**src/rtl/reg_file_param.sv**
```systemverilog
// Parametrised register file: one write port, two independently enabled
// registered read ports, optional hard-wired zero entry 0.
// Optional feature macro: RF_BYPASS_EN (same-cycle write-to-read forwarding).
module reg_file_param #(
    parameter int unsigned WIDTH   = 16,
    parameter int unsigned DEPTH   = 16,
    parameter int unsigned ADDR_W  = 4,
    parameter bit          ZERO_R0 = 1'b1
) (
    input  logic              clk,
    input  logic              rst_n,
    input  logic              we,
    input  logic [ADDR_W-1:0] waddr,
    input  logic [WIDTH-1:0]  wdata,
    input  logic              re0,
    input  logic [ADDR_W-1:0] raddr0,
    output logic [WIDTH-1:0]  rdata0,
    input  logic              re1,
    input  logic [ADDR_W-1:0] raddr1,
    output logic [WIDTH-1:0]  rdata1
);

    // One extra bit so the bound compare is meaningful when DEPTH == 2**ADDR_W.
    localparam logic [ADDR_W:0] DEPTH_L = (ADDR_W + 1)'(DEPTH);

    logic [WIDTH-1:0] mem_q [DEPTH];
    logic [WIDTH-1:0] mem_d [DEPTH];
    logic [WIDTH-1:0] rdata0_q, rdata0_d;
    logic [WIDTH-1:0] rdata1_q, rdata1_d;

    // Address maps to a real, writable/readable entry (not out of range, not zero reg).
    function automatic logic addr_live(input logic [ADDR_W-1:0] a);
        logic in_range;
        in_range = ({1'b0, a} < DEPTH_L);
        return in_range && !(ZERO_R0 && (a == '0));
    endfunction

    // Value a read port captures for address a this cycle.
    function automatic logic [WIDTH-1:0] read_entry(input logic [ADDR_W-1:0] a);
        logic [WIDTH-1:0] v;
        v = '0;
        if (addr_live(a)) begin
`ifdef RF_BYPASS_EN
            if (we && (waddr == a)) begin
                v = wdata;
            end else begin
                v = mem_q[a];
            end
`else
            v = mem_q[a];
`endif
        end
        return v;
    endfunction

    // Next storage contents: single write port, dropped writes never match a cell.
    always_comb begin
        for (int i = 0; i < int'(DEPTH); i++) begin
            mem_d[i] = mem_q[i];
            if (we && (waddr == ADDR_W'(i)) && !(ZERO_R0 && (i == 0))) begin
                mem_d[i] = wdata;
            end
        end
    end

    // Read ports capture on enable, hold otherwise.
    always_comb begin
        rdata0_d = rdata0_q;
        rdata1_d = rdata1_q;
        if (re0) begin
            rdata0_d = read_entry(raddr0);
        end
        if (re1) begin
            rdata1_d = read_entry(raddr1);
        end
    end

    // State registers with synchronous active-low reset taking priority.
    always_ff @(posedge clk) begin
        if (!rst_n) begin
            for (int i = 0; i < int'(DEPTH); i++) begin
                mem_q[i] <= '0;
            end
            rdata0_q <= '0;
            rdata1_q <= '0;
        end else begin
            for (int i = 0; i < int'(DEPTH); i++) begin
                mem_q[i] <= mem_d[i];
            end
            rdata0_q <= rdata0_d;
            rdata1_q <= rdata1_d;
        end
    end

    assign rdata0 = rdata0_q;
    assign rdata1 = rdata1_q;

endmodule
```
**config.mk**
```make
export PLATFORM = asap7
export DESIGN_NAME = reg_file_param
export DESIGN_NICKNAME = d
export VERILOG_FILES = /design/src/rtl/reg_file_param.sv
export SDC_FILE = /design/constraint.sdc
export NUM_CORES = 1
export LEC_CHECK = 0
export BUFFER_PORTS_ARGS = -buffer_cell BUFx2_ASAP7_75t_R
export CORE_ASPECT_RATIO = 2
export CORE_MARGIN = 0.75
export CORE_UTILIZATION = 65
export CORNER = TC
export CTS_CLUSTER_DIAMETER = 50
export DETAILED_ROUTE_END_ITERATION = 6
export PLACE_DENSITY = 0.9
export SYNTH_ARGS = -nofsm -noshare
export SYNTH_HDL_FRONTEND = slang
export SYNTH_SLANG_ARGS = --single-unit
```
**constraint.sdc**
```tcl
# times in ps, capacitances in fF
create_clock -name clk -period 530 [get_ports clk]
set_clock_uncertainty 20 [all_clocks]
set_input_delay 26.5 -clock clk [delete_from_list [all_inputs] [get_ports clk]]
set_output_delay 26.5 -clock clk [all_outputs]
set_load 5 [all_outputs]
```
==> impl_metrics.py, run 1 <==
metrics = {
    "routing": {
        "postRouteAntennaNets": 0,
        "drt-m2-wl_um": 1560,
        "wirelength_um": 5310,
        "drc_errors": 0,
        "routed_via_density": 8.42,
        "via_count": 16800,
        "wl_m4_um": 608,
        "m3_wirelength_um": 2970,
        "first_pass_iters": 4,
        "wl_per_cell_um": 2.66,
        "first_iter_violations": 455,
    },
    "timing": {
        "final_max_slew_viol_count": 0,
        "holdWs_ps": 0.327,
        "setup_violations": 0,
        "fin_setup_tns_ps": 0,
        "fmax_mhz": 3590,
        "rsz0062_at_grt": "no",
        "finalHoldViolCount": 0,
        "finalWorstSetupSlack_ps": 252,
        "fin_crit_sh": 0.525,
        "slew_headroom": 0.0601,
        "period_minus_slack_ps": 278,
        "max_slew.worst_pin.slew_ps": 301,
    },
    "pwr": {
        "power_leakage_nw": 200,
        "irDropWorstVdd_mv": 2.64,
        "p_per_area_nw_per_um2": 5490,
    },
    "clocking": {
        "clk_transition_reported_paths_ps": 19,
        "cts_resized": 0,
        "clk_latency_ps": 85,
        "cts-root-buf": "BUFx8",
        "cts_tree": "built",
        "cts-htree-levels": 1,
        "cts_sinks": 272,
        "cts_made_buffers": 14,
        "clockBufferDepth": 3,
    },
    "worst_setup_path": {
        "critPathMaxFanout": 51,
        "r2r_slack_ps": 289,
        "crit_required_ps": 578,
        "r2r_end": "rdata1[13]",
        "r2r_start": "mem_q[13][13]",
        "crit_path_end_kind": "register",
        "critical_path_class": "input port to register",
        "r2r_cells": 5,
        "worstSetupStartpointType": "input port",
        "arrival_ps": 326,
        "cp-startpoint": "raddr0[1]",
    },
    "synth": {
        "synth_most_common_cell": "DFFHQNx1",
        "synth-seq-area-share": 0.353,
        "synth_common_cells": "DFFHQNx1 (272), NAND2x1 (256), INVx1 (225), OA211x2 (210), AO21x1 (157)",
        "syn_inst": 1814,
        "yosysTopAreaCellShare": 0.353,
        "yosysUniqueCellTypes": 27,
        "synth_area_leaders": "DFFHQNx1 (35%), OA211x2 (11%), NAND2x1 (10%), AO21x1 (6.1%), AO22x1 (6.0%)",
        "synth_flop_cell": "DFFHQNx1",
        "avgSynthCellArea_sq_um": 0.124,
        "syn_nets": 1847,
        "syn-cell-area_sq_um": 225,
        "ys_seq_elements": 272,
        "synth_warnings": 1,
        "synth_area_leader_cell": "DFFHQNx1",
        "ys_async_sr_fraction": 0,
    },
    "min_path": {
        "worstHoldStart": "wdata[5]",
        "holdPathStages": 4,
        "min_to": "mem_q[6][5]",
        "hold_class": "input port to register",
    },
    "place": {
        "io_buffers": 64,
        "gp_congestion": 0.620,
        "hpwl_um": 3590,
        "pre_cts_ws_ps": 182,
    },
    "global_routing": {
        "groute.usage.overall": 0.155,
        "grt_max_degree": 141,
        "grt_pass1_vias": 15000,
        "grt.overflow.total": 0,
        "grt_pass1_wl_um": 8020,
    },
    "floorplan": {
        "die_area_sq_um": 407,
        "num_rows": 97,
        "die_w_um": 14.6,
        "chipHeight_um": 27.8,
        "core_area_sq_um": 344,
        "ios": 65,
        "start_util": 0.653,
    },
    "final_layout": {
        "fin_nets": 1832,
        "diodes": 0,
        "final_core_util": 0.673,
        "layout-drive-gt1-share": 0.339,
        "area_growth_pct": 3.06,
    },
    "outcome": {
        "status": "finished, final reports clean",
    },
    "run": {
        "cap_violations": 0,
    },
}
==> critical path, cell delays in order <==
cell and delay (ps):
BUFx2 56, BUFx10 60, NAND2x1 64, AO21x1 31
AND4x1 33, OA31x2 29
==> worst max-delay path by stage <==
stage | cells after the start | end | slack [ps]
detailed placement | 6 | rdata0[11] | 182
global route | 6 | rdata0[6] | 256
floorplan | 8 | rdata0[10] | 290
finish | 6 | rdata0[11] | 252
CTS | 6 | rdata0[6] | 269
global placement | 6 | rdata0[11] | 188
==> power by group <==
part,internal (mW),switching [mW]
clock,0.208,0.204
combinational,0.0985,0.126
sequential,0.625,0.00949
==> layout make-up <==
type | count | area, sq um
timing repair buffer | 135 | 10.4
tap | 194 | 5.66
fill | 1764 | 112
sequential | 272 | 79.3
clock buffer | 21 | 5.29
multi-input combinational | 1145 | 121
inverter | 231 | 10.2
==> through the flow <==
step | instance area (sq um) | cells | total power [mW]
after CTS | 231 | 1996 | 1.26
after floorplan | 225 | 1814 | 0.847
after global placement | 222 | 1924 | 0.869
after detailed placement | 222 | 1924 | 0.872
after global routing | 231 | 1998 | 1.29
final | 231 | 1998 | 1.27
==> layout by cell type, fill, tap and decap left out <==
cell / Yosys / routed
DFFHQNx1: 272 / 272
NAND2x1: 256 / 256
INVx1: 225 / 225
OA211x2: 210 / 210
AO21x1: 157 / 157
OA21x2: 123 / 123
BUFx2: 121 / 115
AO22x1: 102 / 102
AND2x2: 69 / 69
OR3x1: 50 / 50
AND3x1: 46 / 46
OAI21x1: 30 / 30
AOI22x1: 30 / 30
OA31x2: 30 / 30
AND4x1: 22 / 22
BUFx3: 19 / 18
BUFx16f: 0 / 12
AO22x2: 10 / 10
AND2x4: 6 / 6
INVx2: 4 / 4
BUFx10: 0 / 4
BUFx8: 0 / 3
INVx3: 2 / 2
AOI221x1: 2 / 2
BUFx4f: 8 / 2
BUFx6f: 12 / 2
OR2x2: 1 / 1
NOR2x1: 1 / 1
==> state kept, by name, summed over array words and instances (netlist names) <==
register / cells
rdata1: 16
mem_q: 240
rdata0: 16
==> layer usage <==
layer  track usage  vias to the layer above
M5          0.0347                        2
M6               0                        0
M7               0                        -
M3           0.369                     1310
M1               -                     6238
M4          0.0157                      179
M2           0.322                     9101
==> cells by family (layout without fill, tap and decap cells) <==
logic type	count (synthesis)	count (layout)	synth area share
AOI/OAI and AO/OA	694	694	0.358
buffers and inverters	397	387	0.110
DFF	272	272	0.353
and+or+nand+nor	451	451	0.179
==> timing repair <==
action / CTS / global route
hold buffers: 51 / 2
hold endpoints to repair: 257 / 2
setup endpoints to repair: 0 / 0
setup buffers: 0 / 0
Note: power is estimated with default switching activity, not from simulation.
==> inputs of run 2 (changes only) <==
--- a/config.mk
+++ b/config.mk
@@ -8,11 +8,11 @@
 export BUFFER_PORTS_ARGS = -buffer_cell BUFx2_ASAP7_75t_R
 export CORE_ASPECT_RATIO = 2
 export CORE_MARGIN = 0.75
-export CORE_UTILIZATION = 65
+export CORE_UTILIZATION = 62
 export CORNER = TC
 export CTS_CLUSTER_DIAMETER = 50
 export DETAILED_ROUTE_END_ITERATION = 6
-export PLACE_DENSITY = 0.9
+export PLACE_DENSITY = 0.87
 export SYNTH_ARGS = -nofsm -noshare
 export SYNTH_HDL_FRONTEND = slang
 export SYNTH_SLANG_ARGS = --single-unit
==> constraint.sdc (replaced) <==
# times in ps, capacitances in fF
create_clock -name clk -period 270 [get_ports clk]
set_clock_uncertainty 20 [all_clocks]
set_input_delay 13.5 -clock clk [delete_from_list [all_inputs] [get_ports clk]]
set_output_delay 13.5 -clock clk [all_outputs]
set_load 5 [all_outputs]
==> impl_metrics.py, run 2 (synthesis results as in run 1) <==
metrics = {
    "outcome": {
        "status": "finished, final reports clean",
    },
    "final_layout": {
        "layout-drive-gt1-share": 0.366,
        "diodes": 0,
        "area_growth_pct": 6.73,
        "largest_reg_flops": 240,
        "top_register": "mem_q",
        "fin_nets": 1907,
        "mostFrequentLayoutCells": "DFFHQNx1 (272), NAND2x1 (256), INVx1 (225)",
        "mostFrequentLayoutCell": "DFFHQNx1",
        "final_core_util": 0.667,
    },
    "routing": {
        "wl_m4_um": 652,
        "first_iter_violations": 431,
        "drc_errors": 0,
        "routed_via_density": 8.33,
        "postRouteAntennaNets": 0,
        "top_layer": "M6",
        "m3_wirelength_um": 3080,
        "wl_per_cell_um": 2.66,
        "via_count": 17300,
        "first_pass_iters": 4,
        "wirelength_um": 5520,
        "drt-m2-wl_um": 1600,
    },
    "clocking": {
        "clk_transition_reported_paths_ps": 21,
        "clockBufferDepth": 3,
        "cts-htree-levels": 1,
        "cts_tree": "built",
        "clk_latency_ps": 83,
        "cts_resized": 0,
        "cts_made_buffers": 14,
        "cts_sinks": 272,
        "cts-root-buf": "BUFx8",
    },
    "worst_setup_path": {
        "critical_path_class": "register to register",
        "critPathBufInv": 2,
        "max_stage_delay_ps": 65,
        "r2r_end": "rdata0[4]",
        "crit_path_end_kind": "register",
        "path_delay_family": "compound AO/OA/AOI/OAI gates",
        "arrival_ps": 311,
        "slowest_stage": "DFFHQNx1",
        "critPathMaxFanout": 3,
        "r2r_start": "mem_q[13][4]",
        "r2r_slack_ps": 18,
        "crit_chain": "NAND2x1, OA211x2, OA21x2, OA21x2, BUFx2, OA31x2, BUFx2",
        "worstSetupStartpointType": "register",
        "crit_required_ps": 328,
        "r2r_cells": 7,
    },
    "global_routing": {
        "groute.usage.overall": 0.154,
        "grt_pass1_vias": 15900,
        "grt_max_degree": 86,
        "grt_pass1_wl_um": 8340,
        "grt.overflow.total": 0,
    },
    "timing": {
        "fmax_mhz": 3960,
        "slew_headroom": 0.598,
        "fin_setup_tns_ps": 0,
        "setup_violations": 0,
        "period_minus_slack_ps": 252,
        "final_max_slew_viol_count": 0,
        "max_slew.worst_pin.slew_ps": 129,
        "finalHoldViolCount": 0,
        "fin_crit_sh": 0.934,
        "rsz0062_at_grt": "no",
        "finalWorstSetupSlack_ps": 17.7,
    },
    "pwr": {
        "irDropWorstVdd_mv": 4.71,
        "power_leakage_nw": 214,
        "p_per_area_nw_per_um2": 10400,
    },
    "floorplan": {
        "chipHeight_um": 28.4,
        "die_area_sq_um": 425,
        "num_rows": 99,
        "core_area_sq_um": 359,
        "start_util": 0.625,
        "die_w_um": 15.0,
        "ios": 65,
    },
    "run": {
        "cap_violations": 0,
    },
    "min_path": {
        "hold_class": "input port to register",
        "worstHoldStart": "raddr1[3]",
        "min_to": "rdata1[1]",
        "holdPathStages": 5,
    },
    "place": {
        "hpwl_um": 3830,
        "pre_cts_ws_ps": 9.35,
        "gp_congestion": 0.624,
        "io_buffers": 64,
    },
}
==> run 2: through the flow <==
| stage | hold WS, ps | instances | power [mW] | area (sq um) |
|---|---|---|---|---|
| after global routing | 0.601 | 2079 | 2.54 | 240 |
| after CTS | 0.609 | 2077 | 2.49 | 240 |
| final | 0.702 | 2079 | 2.50 | 240 |
| after detailed placement | 39.5 | 1973 | 1.73 | 228 |
| after global placement | 38.4 | 1973 | 1.72 | 228 |
| after floorplan | 12.9 | 1814 | 1.66 | 225 |
==> run 2: tightest hold or removal path, cell delays in order <==
cell    delay [ps]
BUFx2           15
BUFx2           23
BUFx2           26
AND4x1          18
OA31x2          23
==> run 2: final cells by class <==
class	count	area (sq um)
well taps	198	5.77
clock buffers	22	5.10
repair buffers	210	18.6
fillers	1801	120
multi-input cells	1145	121
inverters	231	10.2
flip-flops and latches	272	79.3
clock inverters	1	0.0729
==> run 2: power breakdown <==
group	switching (mW)	total, mW	internal (mW)	leakage [nW]
logic	0.256	0.462	0.207	146
clock network	0.404	0.793	0.389	7.78
registers	0.0183	1.25	1.23	59.9
total	0.678	2.50	1.82	214
==> run 2: repair_timing <==
action,in CTS,in global routing
hold endpoints to repair,272,2
hold buffers,81,2
setup buffers,0,0
==> run 2: routing by layer <==
| metal | GRT usage | up-vias |
|---|---|---|
| M7 | 0 | - |
| M6 | 0 | 0 |
| M5 | 0.0413 | 2 |
| M4 | 0.0166 | 163 |
| M3 | 0.371 | 1389 |
| M2 | 0.308 | 9374 |
| M1 | - | 6390 |
==> run 2: how the worst max path moves through the flow <==
stage	cells after the start	endpoint	from	slack (ps)
floorplan	8	rdata0[4]	raddr0[1]	43
global placement	7	rdata1[6]	raddr1[1]	10
detailed placement	7	rdata1[6]	raddr1[1]	9
CTS	7	rdata0[4]	mem_q[13][4]	20
global route	7	rdata0[4]	mem_q[13][4]	16
finish	7	rdata0[4]	mem_q[13][4]	18
==> inputs of run 3 (changes only) <==
--- a/config.mk
+++ b/config.mk
@@ -5,14 +5,15 @@
 export SDC_FILE = /design/constraint.sdc
 export NUM_CORES = 1
 export LEC_CHECK = 0
+export ABC_CLOCK_PERIOD_IN_PS = 270
 export BUFFER_PORTS_ARGS = -buffer_cell BUFx2_ASAP7_75t_R
 export CORE_ASPECT_RATIO = 2
 export CORE_MARGIN = 0.75
-export CORE_UTILIZATION = 62
+export CORE_UTILIZATION = 55
 export CORNER = TC
 export CTS_CLUSTER_DIAMETER = 50
 export DETAILED_ROUTE_END_ITERATION = 6
-export PLACE_DENSITY = 0.87
+export PLACE_DENSITY = 0.79
 export SYNTH_ARGS = -nofsm -noshare
 export SYNTH_HDL_FRONTEND = slang
 export SYNTH_SLANG_ARGS = --single-unit
==> impl_metrics.py, run 3 (synthesis results as in run 1) <==
metrics = {
    "worst_setup_path": {
        "r2r_start": "mem_q[13][1]",
        "r2r_cells": 7,
        "crit_path_end_kind": "register",
        "slowest_stage": "DFFHQNx1",
        "crit_required_ps": 321,
        "critPathMaxFanout": 3,
        "max_stage_delay_ps": 65,
        "crit_chain": "NAND2x1, OA211x2, OR3x1, AND4x1, BUFx2, OA31x2, BUFx2",
        "path_delay_family": "simple AND/OR/NAND/NOR gates",
        "cp_common_cell": "BUFx2",
        "critical_path_class": "register to register",
        "arrival_ps": 312,
        "cp-startpoint": "mem_q[13][1]",
        "worstSetupStartpointType": "register",
        "crit_cells": 7,
        "critPathBufInv": 2,
    },
    "routing": {
        "first_iter_violations": 398,
        "via_count": 17300,
        "wl_m4_um": 634,
        "first_pass_iters": 4,
        "wl_per_cell_um": 2.70,
        "m3_wirelength_um": 3140,
        "routed_via_density": 8.21,
        "postRouteAntennaNets": 0,
        "drt-m2-wl_um": 1690,
        "wirelength_um": 5690,
        "drc_errors": 0,
    },
    "timing": {
        "setup_violations": 0,
        "slew_headroom": 0.577,
        "rsz0062_at_grt": "no",
        "final_max_slew_viol_count": 0,
        "fmax_mhz": 3840,
        "finalWorstSetupSlack_ps": 9.87,
        "period_minus_slack_ps": 260,
        "finalHoldViolCount": 0,
        "fin_setup_tns_ps": 0,
        "holdWs_ps": 2.77,
        "fin_crit_sh": 0.963,
        "max_slew.worst_pin.slew_ps": 135,
    },
    "clocking": {
        "cts-htree-levels": 1,
        "cts-root-buf": "BUFx8",
        "cts_tree": "built",
        "cts_made_buffers": 14,
        "clk_latency_ps": 85,
        "clockBufferDepth": 3,
        "clk_transition_reported_paths_ps": 21,
        "cts_resized": 0,
        "cts_sinks": 272,
    },
    "floorplan": {
        "ios": 65,
        "num_rows": 105,
        "start_util": 0.556,
        "die_w_um": 15.8,
        "core_area_sq_um": 404,
        "chipHeight_um": 30.1,
        "die_area_sq_um": 475,
    },
    "final_layout": {
        "area_growth_pct": 7.46,
        "seq_area_sq_um": 79.3,
        "largest_reg_flops": 240,
        "fillers": 2119,
        "fin_nets": 1920,
        "mostFrequentLayoutCell": "DFFHQNx1",
        "top_register": "mem_q",
        "layout-drive-gt1-share": 0.370,
        "final_core_util": 0.597,
        "mostFrequentLayoutCells": "DFFHQNx1 (272), NAND2x1 (256), INVx1 (225)",
        "diodes": 0,
        "multi_input_area_sq_um": 121,
    },
    "pwr": {
        "power_leakage_nw": 215,
        "p_per_area_nw_per_um2": 10600,
        "irDropWorstVdd_mv": 4.72,
    },
    "place": {
        "io_buffers": 64,
        "hpwl_um": 3960,
        "gp_congestion": 0.621,
        "pre_cts_ws_ps": 13.6,
    },
    "min_path": {
        "worstHoldStart": "wdata[1]",
        "holdPathStages": 5,
        "hold_class": "input port to register",
    },
    "global_routing": {
        "grt_pass1_vias": 15800,
        "grt_pass1_wl_um": 8480,
        "grt.overflow.total": 0,
        "groute.usage.overall": 0.143,
        "grt_max_degree": 53,
    },
    "outcome": {
        "status": "finished, final reports clean",
    },
    "run": {
        "cap_violations": 0,
    },
}
[run 3: cell type report]
type / count / share of cell area
Sequential cell: 272 / 0.329
Clock inverter: 1 / 0.000302
Timing Repair Buffer: 223 / 0.0807
Inverter: 231 / 0.0424
Multi-Input combinational cell: 1145 / 0.500
Clock buffer: 21 / 0.0229
Tap cell: 210 / 0.0254
[run 3: metrics by stage]
| step | instance area, sq um | power (mW) | cells |
|---|---|---|---|
| 2_1_floorplan | 225 | 1.66 | 1814 |
| 3_3_place_gp | 230 | 1.73 | 1996 |
| 3_5_place_dp | 230 | 1.73 | 1996 |
| 4_1_cts | 241 | 2.54 | 2103 |
| 5_1_grt | 241 | 2.59 | 2103 |
| 6_report | 241 | 2.55 | 2103 |
[run 3: worst reg2reg max path: cells and delay by family, from the launching register on]
kind	cells	stage delay (ps)
flip-flops	1	65
AND/OR/NAND/NOR	3	71
buffers and inverters	2	37
AO/OA/AOI/OAI	2	54
[run 3: path summary, 6_finish.rpt]
check        slack (ps)           to
min                   3  mem_q[7][1]
max reg2reg          10    rdata1[1]
min reg2reg          50  mem_q[1][1]
max                  10    rdata1[1]
[run 3: report_power, final]
| part | internal (mW) | total [mW] | switching (mW) |
|---|---|---|---|
| sequential | 1.23 | 1.25 | 0.0180 |
| combinational | 0.209 | 0.467 | 0.258 |
| clock | 0.431 | 0.838 | 0.407 |
[run 3: layer usage]
metal,share of wire,vias to the layer above,GRT usage
M7,0,-,0
M6,0.00018,0,0
M1,-,6415,-
M2,0.30,9384,0.286
M4,0.11,167,0.0225
M3,0.55,1296,0.334
M5,0.039,2,0.0420
[run 3: what timing repair did]
item,in CTS,in global routing
hold endpoints to repair,272,0
setup buffers,0,0
hold buffers,85,0
